### config.mk
export PLATFORM = ihp-sg13g2
export DESIGN_NAME = serial_boot_loader_flat
export DESIGN_NICKNAME = d
export VERILOG_FILES = /design/src/rtl/boot_pkg.sv /design/src/rtl/serial_boot_loader_if.sv /design/src/rtl/serial_boot_loader_sync.sv /design/src/rtl/serial_boot_loader.sv /design/src/flat_wrapper.sv
export SDC_FILE = /design/constraint.sdc
export NUM_CORES = 1
export LEC_CHECK = 0
export ABC_AREA = 1
export ABC_CLOCK_PERIOD_IN_PS = 2700
export BUFFER_PORTS_ARGS = -buffer_cell sg13g2_buf_2
export CAP_MARGIN = 20
export CORE_UTILIZATION = 45
export DETAILED_ROUTE_END_ITERATION = 10
export PLACE_DENSITY = 0.66
export SLEW_MARGIN = 25
export SYNTH_ARGS = -nofsm -noshare
export SYNTH_HDL_FRONTEND = slang
export SYNTH_SLANG_ARGS = --single-unit
export TNS_END_PERCENT = 100
### constraint.sdc
create_clock -name clk -period 2.7 [get_ports clk]
set_input_delay 0.405 -clock clk [delete_from_list [all_inputs] [get_ports clk]]
set_output_delay 0.405 -clock clk [all_outputs]
set_load 0.05 [all_outputs]
### src/rtl/boot_pkg.sv
// Shared types and default parameter values for the serial boot loader.
package boot_pkg;

   typedef enum logic [1:0] {
      IDLE = 2'd0,
      RECV = 2'd1,
      DONE = 2'd2
   } state_t;

   localparam int DEF_DATA_W      = 32;
   localparam int DEF_ADDR_W      = 12;
   localparam int DEF_START_ADDR  = 0;
   localparam int DEF_DEPTH       = 4096;
   localparam int DEF_SYNC_STAGES = 2;
   localparam int DEF_TIMEOUT_CYC = 65536;

endpackage

### src/rtl/serial_boot_loader_if.sv
// Instruction-memory write port of the boot loader.
// Handshake: wr_en is a one-cycle strobe with no back-pressure; the memory
// must accept wr_data at wr_addr in every cycle where wr_en=1. wr_addr and
// wr_data carry meaning only while wr_en=1.
interface serial_boot_loader_if #(
   parameter int DATA_W = 32,
   parameter int ADDR_W = 12
) ();

   logic              wr_en;
   logic [ADDR_W-1:0] wr_addr;
   logic [DATA_W-1:0] wr_data;

   modport master (output wr_en, output wr_addr, output wr_data);
   modport slave  (input  wr_en, input  wr_addr, input  wr_data);

endinterface

### src/rtl/serial_boot_loader_sync.sv
// Synchroniser chain for an asynchronous strobe plus a rising-edge pulse.
// The pulse is high in the first cycle the synchronised level reads high.
module sync_edge_detect #(
   parameter int STAGES = 2
) (
   input  logic clk,
   input  logic resetn,
   input  logic async_in,
   output logic rise
);

   logic [STAGES-1:0] chain;
   logic              prev;

   // Metastability chain followed by one delay flop for edge detection.
   always_ff @(posedge clk or negedge resetn) begin
      if (!resetn) begin
         chain <= '0;
         prev  <= 1'b0;
      end else begin
         chain <= {chain[STAGES-2:0], async_in};
         prev  <= chain[STAGES-1];
      end
   end

   assign rise = chain[STAGES-1] & ~prev;

endmodule

### src/rtl/serial_boot_loader.sv
// Bit-serial boot loader: assembles DATA_W-bit words from an external
// strobe/data pair and writes them to instruction memory at incrementing
// addresses, with idle timeout, end-of-load detection, overflow and checksum.
module serial_boot_loader
   import boot_pkg::*;
#(
   parameter int DATA_W      = DEF_DATA_W,
   parameter int ADDR_W      = DEF_ADDR_W,
   parameter int START_ADDR  = DEF_START_ADDR,
   parameter int DEPTH       = DEF_DEPTH,
   parameter int SYNC_STAGES = DEF_SYNC_STAGES,
   parameter int TIMEOUT_CYC = DEF_TIMEOUT_CYC
) (
   input  logic                 clk,
   input  logic                 resetn,
   input  logic                 enable,
   input  logic                 ser_clk,
   input  logic                 ser_data,
   serial_boot_loader_if.master mem,
   output logic                 busy,
   output logic                 done,
   output logic [ADDR_W:0]      word_count,
   output logic [DATA_W-1:0]    checksum,
   output logic                 frame_err,
   output logic                 overflow,
   output state_t               state_dbg
);

   localparam int CNT_W  = $clog2(DATA_W);
   localparam int IDLE_W = $clog2(TIMEOUT_CYC + 1);
   localparam logic [CNT_W-1:0]  LAST_BIT  = CNT_W'(DATA_W - 1);
   localparam logic [ADDR_W:0]   DEPTH_L   = (ADDR_W + 1)'(DEPTH);
   localparam logic [IDLE_W-1:0] TO_MAX    = IDLE_W'(TIMEOUT_CYC);
   localparam logic [IDLE_W-1:0] TO_LAST   = IDLE_W'(TIMEOUT_CYC - 1);

   state_t                  state_q, state_d;
   logic [SYNC_STAGES-1:0]  data_chain;
   logic                    ser_edge;
   logic                    sample;
   logic [DATA_W-2:0]       shift;
   logic [DATA_W-1:0]       word_next;
   logic [CNT_W-1:0]        bit_cnt;
   logic [IDLE_W-1:0]       idle_cnt;
   logic [ADDR_W-1:0]       addr;
   logic                    start, take_bit, last_bit, timeout;

   sync_edge_detect #(.STAGES(SYNC_STAGES)) u_clk_sync (
      .clk      (clk),
      .resetn   (resetn),
      .async_in (ser_clk),
      .rise     (ser_edge)
   );

   // Data chain matches the strobe chain length so the sample lines up with the edge.
   always_ff @(posedge clk or negedge resetn) begin
      if (!resetn) data_chain <= '0;
      else         data_chain <= {data_chain[SYNC_STAGES-2:0], ser_data};
   end

   assign sample    = data_chain[SYNC_STAGES-1];
   assign word_next = {shift, sample};

   assign start    = (state_q == IDLE) && enable;
   assign take_bit = (state_q == RECV) && enable && ser_edge;
   assign last_bit = take_bit && (bit_cnt == LAST_BIT);
   // An edge in the expiry cycle wins, so timeout requires no edge.
   assign timeout  = (state_q == RECV) && enable && !ser_edge && (idle_cnt == TO_LAST);

   // State register.
   always_ff @(posedge clk or negedge resetn) begin
      if (!resetn) state_q <= IDLE;
      else         state_q <= state_d;
   end

   // Next-state logic: enable low always returns to IDLE.
   always_comb begin
      state_d = state_q;
      case (state_q)
         IDLE: if (enable) state_d = RECV;
         RECV: begin
            if (!enable)
               state_d = IDLE;
            else if (timeout && bit_cnt == '0 && word_count != '0)
               state_d = DONE;
         end
         DONE: if (!enable) state_d = IDLE;
         default: state_d = IDLE;
      endcase
   end

   // Datapath: bit assembly, memory write, counters, checksum and sticky flags.
   always_ff @(posedge clk or negedge resetn) begin
      if (!resetn) begin
         shift       <= '0;
         bit_cnt     <= '0;
         idle_cnt    <= '0;
         addr        <= '0;
         word_count  <= '0;
         checksum    <= '0;
         frame_err   <= 1'b0;
         overflow    <= 1'b0;
         mem.wr_en   <= 1'b0;
         mem.wr_addr <= '0;
         mem.wr_data <= '0;
      end else begin
         mem.wr_en <= 1'b0;
         if (start) begin
            addr       <= ADDR_W'(START_ADDR);
            word_count <= '0;
            checksum   <= '0;
            frame_err  <= 1'b0;
            overflow   <= 1'b0;
            bit_cnt    <= '0;
            idle_cnt   <= '0;
         end else if (take_bit) begin
            shift    <= word_next[DATA_W-2:0];
            idle_cnt <= '0;
            if (last_bit) begin
               bit_cnt <= '0;
               if (word_count < DEPTH_L) begin
                  mem.wr_en   <= 1'b1;
                  mem.wr_addr <= addr;
                  mem.wr_data <= word_next;
                  addr        <= addr + 1'b1;
                  word_count  <= word_count + 1'b1;
                  checksum    <= checksum + word_next;
               end else begin
                  overflow <= 1'b1;
               end
            end else begin
               bit_cnt <= bit_cnt + 1'b1;
            end
         end else if (state_q == RECV && enable) begin
            if (idle_cnt != TO_MAX) idle_cnt <= idle_cnt + 1'b1;
            if (timeout && bit_cnt != '0) begin
               bit_cnt   <= '0;
               frame_err <= 1'b1;
            end
         end
      end
   end

   assign busy      = (state_q == RECV);
   assign done      = (state_q == DONE);
   assign state_dbg = state_q;

endmodule
### src/flat_wrapper.sv
// flat-port wrapper written by rule: the top's interface ports become plain ports
module serial_boot_loader_flat import boot_pkg::*;
#(
   parameter int DATA_W      = DEF_DATA_W,
   parameter int ADDR_W      = DEF_ADDR_W,
   parameter int START_ADDR  = DEF_START_ADDR,
   parameter int DEPTH       = DEF_DEPTH,
   parameter int SYNC_STAGES = DEF_SYNC_STAGES,
   parameter int TIMEOUT_CYC = DEF_TIMEOUT_CYC
)
  (clk, resetn, enable, ser_clk, ser_data, busy, done, word_count, checksum, frame_err, overflow, state_dbg, mem_wr_en, mem_wr_addr, mem_wr_data);
  serial_boot_loader_if #(.DATA_W(DATA_W), .ADDR_W(ADDR_W)) mem_i ();
  input  logic clk;
  input  logic resetn;
  input  logic enable;
  input  logic ser_clk;
  input  logic ser_data;
  output logic busy;
  output logic done;
  output logic [ADDR_W:0] word_count;
  output logic [DATA_W-1:0] checksum;
  output logic frame_err;
  output logic overflow;
  output state_t state_dbg;
  output wire logic [$bits(mem_i.wr_en)-1:0] mem_wr_en;
  output wire logic [$bits(mem_i.wr_addr)-1:0] mem_wr_addr;
  output wire logic [$bits(mem_i.wr_data)-1:0] mem_wr_data;
  assign mem_wr_en = mem_i.wr_en;
  assign mem_wr_addr = mem_i.wr_addr;
  assign mem_wr_data = mem_i.wr_data;
  serial_boot_loader #(.DATA_W(DATA_W), .ADDR_W(ADDR_W), .START_ADDR(START_ADDR), .DEPTH(DEPTH), .SYNC_STAGES(SYNC_STAGES), .TIMEOUT_CYC(TIMEOUT_CYC)) u_core (.clk(clk), .resetn(resetn), .enable(enable), .ser_clk(ser_clk), .ser_data(ser_data), .mem(mem_i), .busy(busy), .done(done), .word_count(word_count), .checksum(checksum), .frame_err(frame_err), .overflow(overflow), .state_dbg(state_dbg));
endmodule
==> impl_metrics.py, run 1 <==
metrics = {
    "outcome": {
        "status": "finished, violations left",
        "violations": "fanout limit",
    },
    "placed_design": {
        "place_ws_ns": 0.245,
        "placed_cells": 1129,
        "numPortBuffers": 100,
        "gp_congestion": 0.526,
        "placed_area_sq_um": 15800,
        "hpwl_microns": 20500,
    },
    "floorplan": {
        "dieArea_sq_um": 46400,
        "die_w_microns": 215,
        "coreArea_sq_um": 32000,
        "dieHeight_microns": 215,
        "num_rows": 47,
        "initial_utilization_pct": 45.8,
        "io_pins": 101,
        "well_tap_count": 0,
    },
    "worst_hold_path": {
        "min_path_type": "in2reg",
        "hold_start": "ser_clk",
        "whs_endpoint": "u_core.u_clk_sync.chain[0]$_DFF_PN0_",
        "min_path_cells": 1,
    },
    "global_route": {
        "grt_antenna_before_repair": 0,
        "gr-total-overflow": 0,
        "grt_max_degree": 17,
        "grt_use_total_pct": 7.74,
        "grt_pass1_vias": 7014,
        "grt_pass1_wl_microns": 42500,
    },
    "route": {
        "drtPass1Iterations": 4,
        "drc": 0,
        "wl_per_cell_microns": 22.2,
        "drt-initial-drc-count": 258,
        "vias": 6662,
        "vias_per_cell": 5.61,
        "ant_nets": 0,
        "wl_microns": 26300,
    },
    "worst_setup_path": {
        "r2r_cells": 33,
        "cp_common_cell": "nand2_2",
        "worstSetupPathType": "reg2reg",
        "critPathRequiredTime_ns": 2.95,
        "r2r_slack_ns": 0.22,
        "r2r_end": "u_core.checksum[31]$_DFFE_PN0P_",
        "slowest_delay_ns": 0.20,
        "cp_max_fo": 3,
        "crit_arrival_ns": 2.73,
        "path_buf_inv": 0,
        "r2r_start": "u_core.shift[0]$_DFFE_PN0P_",
        "cp_top_family": "simple AND/OR/NAND/NOR gates",
        "critPathLaunchType": "flop",
        "cp_slowest_cell": "dfrbpq_1",
        "cp-end-kind": "flop",
    },
    "timing": {
        "slew_violations": 0,
        "finalClockSkew_ns": 0.00673,
        "fin_crit_sh_pct": 91.9,
        "tns_ns": 0,
        "drv_fanout": 1,
        "max_slew_margin_pct": 86.8,
        "whs_ns": 0.126,
        "max_freq_ghz": 0.403,
        "worst_slack_ns": 0.219,
        "final-hold-violation-count": 0,
        "fin_crit_ns": 2.48,
        "finalSetupViolCount": 0,
        "tightest_slew_ns": 0.330,
    },
    "finish": {
        "antennaDiodeCount": 0,
        "postLayoutCellArea_sq_um": 17400,
        "layout-drive-gt1-share_pct": 16.9,
        "fill_cells": 1851,
        "final_core_util_pct": 54.4,
        "num-nets-final": 1190,
        "fin_cells": 1187,
        "syn_to_final_growth_pct": 18.8,
    },
    "pwr": {
        "vdd_drop_max_v": 0.00540,
        "total_power_mw": 6.08,
        "p_leak_nw": 999,
        "p_per_area_nw_per_um2": 350,
    },
    "yosys": {
        "synth-xor-area-share_pct": 1.59,
        "synthesis.area_sq_um": 14600,
        "synthMuxAreaShare_pct": 0.248,
        "synth_compound_area_share_pct": 10.3,
        "syn_inst": 986,
        "synth_comb_area_leader": "simple AND/OR/NAND/NOR gates",
        "synthSimpleGateAreaFrac_pct": 25.6,
        "synth_warnings": 1,
        "synth_top_cells_by_area": "dfrbpq_1, nand2_1, nor2_1",
        "yosysUniqueCellTypes": 29,
        "netlist.area_leader.share_pct": 54.9,
        "synth_nets": 991,
        "synth_seq_cells": 164,
        "ys_seq_area_share_pct": 54.9,
        "avgSynthCellArea_sq_um": 14.9,
        "yosys.area.top_type": "dfrbpq_1",
    },
    "clock_network": {
        "clk_pin_slew_worst_paths_ns": 0.03,
        "cts-root-buf": "buf_8",
        "cts_tree": "built",
        "cts_buffers": 49,
        "cts.path.max_buffers": 3,
        "clk_latency_ns": 0.37,
        "cts_hold_repair.buffers": 0,
        "cts_sinks": 164,
        "htree_levels": 5,
    },
    "flow_run": {
        "drv_cap": 0,
    },
}
==> worst max-delay path by stage <==
stage / slack, ns / endpoint / startpoint / cells past startpoint
after CTS: 0.22 / u_core.checksum[30]$_DFFE_PN0P_ / u_core.checksum[1]$_DFFE_PN0P_ / 33
after global routing: -0.04 / u_core.checksum[30]$_DFFE_PN0P_ / u_core.shift[1]$_DFFE_PN0P_ / 32
after floorplan: 0.32 / u_core.checksum[30]$_DFFE_PN0P_ / u_core.checksum[0]$_DFFE_PN0P_ / 33
after detailed placement: 0.24 / u_core.checksum[30]$_DFFE_PN0P_ / u_core.checksum[0]$_DFFE_PN0P_ / 33
after global placement: 0.30 / u_core.checksum[30]$_DFFE_PN0P_ / u_core.checksum[0]$_DFFE_PN0P_ / 33
final: 0.22 / u_core.checksum[31]$_DFFE_PN0P_ / u_core.shift[0]$_DFFE_PN0P_ / 33
==> sequential cells by signal, summed over array words and instances (netlist names), 2 cells and up <==
name / count
u_core.checksum: 32
u_core.mem.wr_addr: 12
u_core.idle_cnt: 17
u_core.shift: 31
u_core.bit_cnt: 5
u_core.mem.wr_data: 32
u_core.u_clk_sync.chain: 2
u_core.word_count: 13
u_core.state_dbg: 2
u_core.addr: 12
u_core.data_chain: 2
==> cells in the mapped netlist, drive strengths merged <==
master	count
nand2	186
dfrbpq	164
inv	154
nor2	141
a21oi	79
o21ai	78
nand3	42
nor3	39
buf	28
nand2b	20
xor2	12
nor2b	10
nor4	6
and2	5
nand4	5
a21o	4
xnor2	4
a22oi	2
mux2	2
a221oi	1
and3	1
nand3b	1
or2	1
or3	1
==> worst register-to-register path, delay by kind of cell, from the launching register on <==
family	cells	stage delay [ns]
and+or+nand+nor	32	2.04
DFF	1	0.20
AOI/OAI and AO/OA	1	0.15
==> cell usage in the layout, fill, tap and decap left out, types with 4 or more instances in the layout <==
master	instances
inv_1	153
buf_2	101
nand4_1	5
nor2_1	139
inv_2	5
buf_1	75
nand2b_1	20
nand3_1	42
buf_16	16
xor2_1	12
dfrbpq_1	162
nand2_2	41
a21o_1	4
and2_1	5
nor4_1	6
nor2b_1	10
nand2_1	145
o21ai_1	78
nor3_1	39
xnor2_1	4
buf_8	33
a21oi_1	79
==> report_power, final <==
group | switching, mW | total, mW | internal (mW)
sequential | 0.0239 | 3.37 | 3.35
clock | 0.789 | 2.55 | 1.76
combinational | 0.114 | 0.163 | 0.0498
total | 0.926 | 6.08 | 5.16
==> what timing repair did <==
item | CTS | global route
endpoints found under the setup margin | 0 | 2
setup buffers | 0 | 5
gates resized for setup | 0 | 2
endpoints found under the hold margin | 0 | 0
==> final cells by class <==
type / count / area [sq um] / share of cell area, %
Clock inverter: 4 / 21.8 / 0.125
Sequential cell: 164 / 8040 / 46.2
Timing Repair Buffer: 176 / 1460 / 8.39
Clock buffer: 49 / 1500 / 8.64
Multi-Input combinational cell: 640 / 5530 / 31.8
Inverter: 154 / 847 / 4.87
==> cell families (layout without fill, tap and decap cells) <==
| group | count (synthesis) | after routing |
|---|---|---|
| flops | 164 | 164 |
| compound gates | 164 | 164 |
| mux | 2 | 2 |
| simple gates | 458 | 458 |
| buf+inv | 182 | 383 |
| xor+xnor | 16 | 16 |
==> routing by layer <==
| metal | up-vias | wire length [microns] | track usage (%) |
|---|---|---|---|
| Metal1 | 3649 | - | - |
| Metal2 | 2934 | 13800 | 18.4 |
| Metal3 | 77 | 12000 | 13.0 |
| Metal4 | 2 | 572 | 0 |
| Metal5 | - | 17 | 0 |
Power figures use the tool's default switching activity.
==> run 2, diff against run 1 <==
==> constraint.sdc (replaced) <==
create_clock -name clk -period 2.7 [get_ports clk]
set_input_delay 0 -clock clk [delete_from_list [all_inputs] [get_ports clk]]
set_output_delay 0 -clock clk [all_outputs]
set_load 0.05 [all_outputs]
==> impl_metrics.py, run 2 (synthesis gave the netlist of run 1 again) <==
metrics = {
    "finish": {
        "syn_to_final_growth_pct": 18.9,
        "layout-drive-gt1-share_pct": 16.8,
        "final_cell_mix": "dfrbpq_1, inv_1, nand2_1",
        "fill_cells": 1814,
        "largestRegisters": "u_core.checksum x32, u_core.mem.wr_data x32, u_core.shift x31",
        "fin_cells": 1185,
        "final_common_cell": "dfrbpq_1",
        "antennaDiodeCount": 0,
        "num-nets-final": 1188,
        "multi_input_area_sq_um": 5530,
        "regArea_sq_um": 8030,
    },
    "placed_design": {
        "hpwl_microns": 20500,
        "gp_congestion": 0.519,
        "placed_cells": 1126,
        "numPortBuffers": 100,
        "place_ws_ns": 0.251,
    },
    "worst_setup_path": {
        "cp_common_cell": "nand2_2",
        "crit_end": "u_core.checksum[31]$_DFFE_PN0P_",
        "cp_max_fo": 4,
        "critPathLaunch": "u_core.checksum[1]$_DFFE_PN0P_",
        "cp_slowest_cell": "dfrbpq_1",
        "crit_arrival_ns": 2.68,
        "critPathLaunchType": "flop",
        "worstSetupPathType": "reg2reg",
        "critPathRequiredTime_ns": 2.95,
        "r2r_start": "u_core.checksum[1]$_DFFE_PN0P_",
        "r2r_end": "u_core.checksum[31]$_DFFE_PN0P_",
        "r2r_slack_ns": 0.27,
        "slowest_delay_ns": 0.21,
        "cp-end-kind": "flop",
        "r2r_cells": 33,
    },
    "route": {
        "ant_nets": 0,
        "vias_per_cell": 5.59,
        "wl_per_cell_microns": 22.6,
        "drtPass1Iterations": 4,
        "drc": 0,
        "vias": 6622,
        "wl_microns": 26700,
        "drt-initial-drc-count": 306,
    },
    "timing": {
        "slew_violations": 0,
        "fin_crit_sh_pct": 90.1,
        "final-hold-violation-count": 0,
        "worst_slack_ns": 0.267,
        "finalClockSkew_ns": 0.00712,
        "max_slew_margin_pct": 85.2,
        "tightest_slew_ns": 0.370,
        "tns_ns": 0,
        "rsz0062_at_grt": "no",
        "finalSetupViolCount": 0,
        "whs_ns": 0.0983,
        "fin_crit_ns": 2.43,
        "drv_fanout": 1,
        "max_freq_ghz": 0.411,
    },
    "pwr": {
        "total_power_mw": 6.10,
        "p_per_area_nw_per_um2": 350,
        "p_leak_nw": 1010,
        "vdd_drop_max_v": 0.00712,
    },
    "floorplan": {
        "die_w_microns": 215,
        "dieHeight_microns": 215,
        "num_rows": 47,
        "dieArea_sq_um": 46400,
        "initial_utilization_pct": 45.8,
        "well_tap_count": 0,
        "coreArea_sq_um": 32000,
        "io_pins": 101,
    },
    "clock_network": {
        "cts_buffers": 49,
        "cts.path.max_buffers": 3,
        "htree_levels": 5,
        "clk_latency_ns": 0.37,
        "ctsResizeCount": 0,
        "clk_pin_slew_worst_paths_ns": 0.03,
        "cts_tree": "built",
        "cts_sinks": 164,
        "cts-root-buf": "buf_8",
    },
    "global_route": {
        "gr-total-overflow": 0,
        "grt_pass1_wl_microns": 43100,
        "grt_use_total_pct": 7.88,
        "grt_max_degree": 17,
        "grt_pass1_vias": 6964,
        "grt_antenna_before_repair": 0,
    },
    "worst_hold_path": {
        "min_path_type": "in2reg",
    },
    "outcome": {
        "status": "finished, violations left",
        "violations": "fanout limit",
    },
    "flow_run": {
        "drv_cap": 0,
    },
}
-- run 2: changes by cell type in the layout (fill, tap and decap cells not counted) --
cell           change
buf_1              -6
dlygate4sd3_1      +4
dfrbpq_1           +2
dfrbpq_2           -2
-- run 2: what timing repair did --
item,4_1_cts,5_1_grt
endpoints found under the setup margin,0,2
setup buffers,0,2
endpoints found under the hold margin,5,0
hold buffers,4,0
-- run 2: stage by stage --
step	cell area, sq um	utilization [%]
final	17400	54.5
after global routing	17400	54.5
after CTS	17400	54.4
after detailed placement	15800	49.5
after global placement	15800	49.5
after floorplan	14600	-
-- run 2: metal layers --
metal / part of all wire [%] / track usage [%] / wire length (microns) / vias to the layer above
Metal5: 0 / 0 / 0 / -
Metal4: 0.77 / 0 / 206 / 0
Metal3: 44 / 12.8 / 11900 / 49
Metal2: 55 / 19.4 / 14600 / 2923
Metal1: - / - / - / 3650
-- run 2: worst max-delay path, delay by kind of cell (launching register included) --
| family | cells | cell delay [ns] |
|---|---|---|
| compound gates | 1 | 0.14 |
| flops | 1 | 0.21 |
| simple gates | 32 | 1.95 |
-- run 2: power by group --
part	switching (mW)	internal (mW)
combinational	0.116	0.0526
sequential	0.0243	3.35
clock	0.795	1.76
-- run 2: area by class of cell --
class                      instances  area share [%]
inverter                         154            4.86
timing repair buffer             174            8.51
sequential                       164            46.1
clock buffer                      49            8.63
clock inverter                     4           0.125
multi-input combinational        640            31.7
-- run 2: worst min-delay path by stage --
| stage | from | end | slack [ns] | cells after the start |
|---|---|---|---|---|
| 6_report | ser_clk | u_core.u_clk_sync.chain[0]$_DFF_PN0_ | 0.1 | 2 |
| 5_1_grt | ser_clk | u_core.u_clk_sync.chain[0]$_DFF_PN0_ | 0.07 | 2 |
| 4_1_cts | ser_clk | u_core.u_clk_sync.chain[0]$_DFF_PN0_ | 0.08 | 2 |
| 3_5_place_dp | ser_clk | u_core.u_clk_sync.chain[0]$_DFF_PN0_ | 0.09 | 1 |
| 3_3_place_gp | ser_clk | u_core.u_clk_sync.chain[0]$_DFF_PN0_ | 0.09 | 1 |
| 2_1_floorplan | ser_data | u_core.data_chain[0]$_DFF_PN0_ | 0.03 | 0 |
==> run 3, diff against run 2 <==
==> constraint.sdc (replaced) <==
create_clock -name clk -period 2.7 [get_ports clk]
set_input_delay 0.54 -clock clk [delete_from_list [all_inputs] [get_ports clk]]
set_output_delay 0.54 -clock clk [all_outputs]
set_load 0.05 [all_outputs]
==> impl_metrics.py, run 3 (synthesis gave the netlist of run 1 again) <==
metrics = {
    "clock_network": {
        "cts-root-buf": "buf_8",
        "cts_buffers": 49,
        "cts.path.max_buffers": 3,
        "clk_latency_ns": 0.38,
        "clk_pin_slew_worst_paths_ns": 0.03,
        "htree_levels": 5,
        "cts_tree": "built",
        "cts_sinks": 164,
    },
    "timing": {
        "final-hold-violation-count": 0,
        "finalSetupViolCount": 0,
        "rsz0062_at_grt": "yes",
        "max_slew_margin_pct": 87.0,
        "tns_ns": 0,
        "finalClockSkew_ns": 0.00933,
        "fin_crit_sh_pct": 94.7,
        "fin_crit_ns": 2.56,
        "drv_fanout": 1,
        "slew_violations": 0,
        "tightest_slew_ns": 0.325,
        "max_freq_ghz": 0.391,
    },
    "route": {
        "drc": 0,
        "vias": 6788,
        "wl_per_cell_microns": 22.0,
        "wl_metal2_microns": 14300,
        "ant_nets": 0,
        "wl_metal3_microns": 12200,
        "drt-initial-drc-count": 253,
        "top_layer_used": "Metal4",
        "vias_per_cell": 5.58,
        "route.metal4.wl_microns": 350,
        "drtPass1Iterations": 4,
        "wl_microns": 26800,
    },
    "finish": {
        "regArea_sq_um": 8050,
        "final_cell_mix": "dfrbpq_1, inv_1, nand2_1",
        "layout-drive-gt1-share_pct": 16.9,
        "fill_cells": 1800,
        "largestRegisters": "u_core.checksum x32, u_core.mem.wr_data x32, u_core.shift x31",
        "num-nets-final": 1220,
        "antennaDiodeCount": 0,
        "multi_input_area_sq_um": 5530,
        "syn_to_final_growth_pct": 20.4,
        "final_common_cell": "dfrbpq_1",
    },
    "worst_setup_path": {
        "crit_arrival_ns": 2.80,
        "cp-end-kind": "flop",
        "cp_slowest_cell": "dfrbpq_2",
        "critPathLaunchType": "flop",
        "r2r_slack_ns": 0.14,
        "slowest_delay_ns": 0.19,
        "critPathRequiredTime_ns": 2.94,
        "cp_max_fo": 3,
        "r2r_cells": 32,
        "cp_common_cell": "buf_1",
        "worstSetupPathType": "reg2reg",
    },
    "floorplan": {
        "coreArea_sq_um": 32000,
        "dieHeight_microns": 215,
        "die_w_microns": 215,
        "io_pins": 101,
        "well_tap_count": 0,
        "initial_utilization_pct": 45.8,
        "num_rows": 47,
        "dieArea_sq_um": 46400,
    },
    "flow_run": {
        "drv_cap": 0,
    },
    "pwr": {
        "power_frac_seq_pct": 55.3,
        "p_leak_nw": 997,
        "p_int_mw": 5.16,
        "pwr-share-comb_pct": 2.6,
        "switching_share_pct": 15.4,
        "p_switching_uw": 940,
        "p_clk_share_pct": 42.1,
        "p_per_area_nw_per_um2": 346,
        "vdd_drop_max_v": 0.00592,
        "total_power_mw": 6.10,
    },
    "global_route": {
        "grt_pass1_vias": 6917,
        "grt_antenna_before_repair": 0,
        "grt_max_degree": 17,
        "grt_pass1_wl_microns": 42200,
        "grt_use_total_pct": 7.77,
        "gr-total-overflow": 0,
    },
    "placed_design": {
        "gp_congestion": 0.529,
        "numPortBuffers": 100,
        "hpwl_microns": 20200,
    },
    "worst_hold_path": {
        "min_path_cells": 0,
        "min_path_type": "reg2reg",
    },
    "outcome": {
        "violations": "fanout limit",
        "status": "finished, violations left",
    },
}
==> run 3: cell types whose count changed in the layout (fill, tap and decap cells not counted) <==
cell / previous run / this run
buf_1: 69 / 105
dfrbpq_1: 164 / 158
dfrbpq_2: 0 / 6
dlygate4sd3_1: 4 / 0
nand2_1: 145 / 144
nand2_2: 41 / 42
==> run 3: area by class of cell <==
cell class / instances / area share (%)
inverters: 154 / 4.81
clock inverters: 4 / 0.123
repair buffers: 206 / 9.52
multi-input cells: 640 / 31.4
flip-flops and latches: 164 / 45.6
clock buffers: 49 / 8.53
==> run 3: through the flow <==
stage	hold slack (ns)	std cells	setup WS, ns	utilization (%)	cell area [sq um]
floorplan	0.184	986	0.319	-	14600
global placement	0.186	1128	0.247	49.5	15800
detailed placement	0.184	1128	0.209	49.5	15800
CTS	0.193	1181	0.193	54.3	17400
global route	0.194	1217	-0.0900	55.1	17600
finish	0.191	1217	0.143	55.1	17600
==> run 3: worst paths after layout <==
check	startpoint	endpoint
setup / recovery	u_core.checksum[0]$_DFFE_PN0P_	u_core.checksum[2]$_DFFE_PN0P_
hold / removal	u_core.u_clk_sync.chain[0]$_DFF_PN0_	u_core.u_clk_sync.chain[1]$_DFF_PN0_
setup reg to reg	u_core.checksum[0]$_DFFE_PN0P_	u_core.checksum[2]$_DFFE_PN0P_
hold reg to reg	u_core.u_clk_sync.chain[0]$_DFF_PN0_	u_core.u_clk_sync.chain[1]$_DFF_PN0_
max in group asynchronous	resetn	u_core.mem.wr_addr[10]$_DFFE_PN0P_
min in group asynchronous	resetn	u_core.idle_cnt[12]$_DFFE_PN0P_
==> run 3: power by group through the flow <==
stage	Sequential (mW)	Clock [mW]	Combinational (mW)
2_1_floorplan	3.40	0	0.0925
3_3_place_gp	3.40	0	0.161
3_5_place_dp	3.40	0	0.163
4_1_cts	3.37	2.60	0.164
5_1_grt	3.38	2.71	0.184
6_report	3.37	2.57	0.161
==> run 3: repair_timing <==
| item | CTS | global route |
|---|---|---|
| hold endpoints to repair | 0 | 0 |
| hold buffers | 0 | 0 |
| endpoints found under the setup margin | 0 | 3 |
| gates resized for setup | 0 | 7 |
| setup buffers | 0 | 37 |
==> run 3: metal layers <==
| layer | vias to the layer above | GRT usage [%] |
|---|---|---|
| Metal1 | 3708 | - |
| Metal2 | 3028 | 18.6 |
| Metal3 | 52 | 13.0 |
| Metal4 | 0 | 0 |
| Metal5 | - | 0 |
==> run 3: critical path, delay by kind of cell (launching register included) <==
family	cells	cell delay, ns
and+or+nand+nor	3	0.21
DFF	1	0.19
AOI/OAI and AO/OA	2	0.19
buffers and inverters	27	1.85
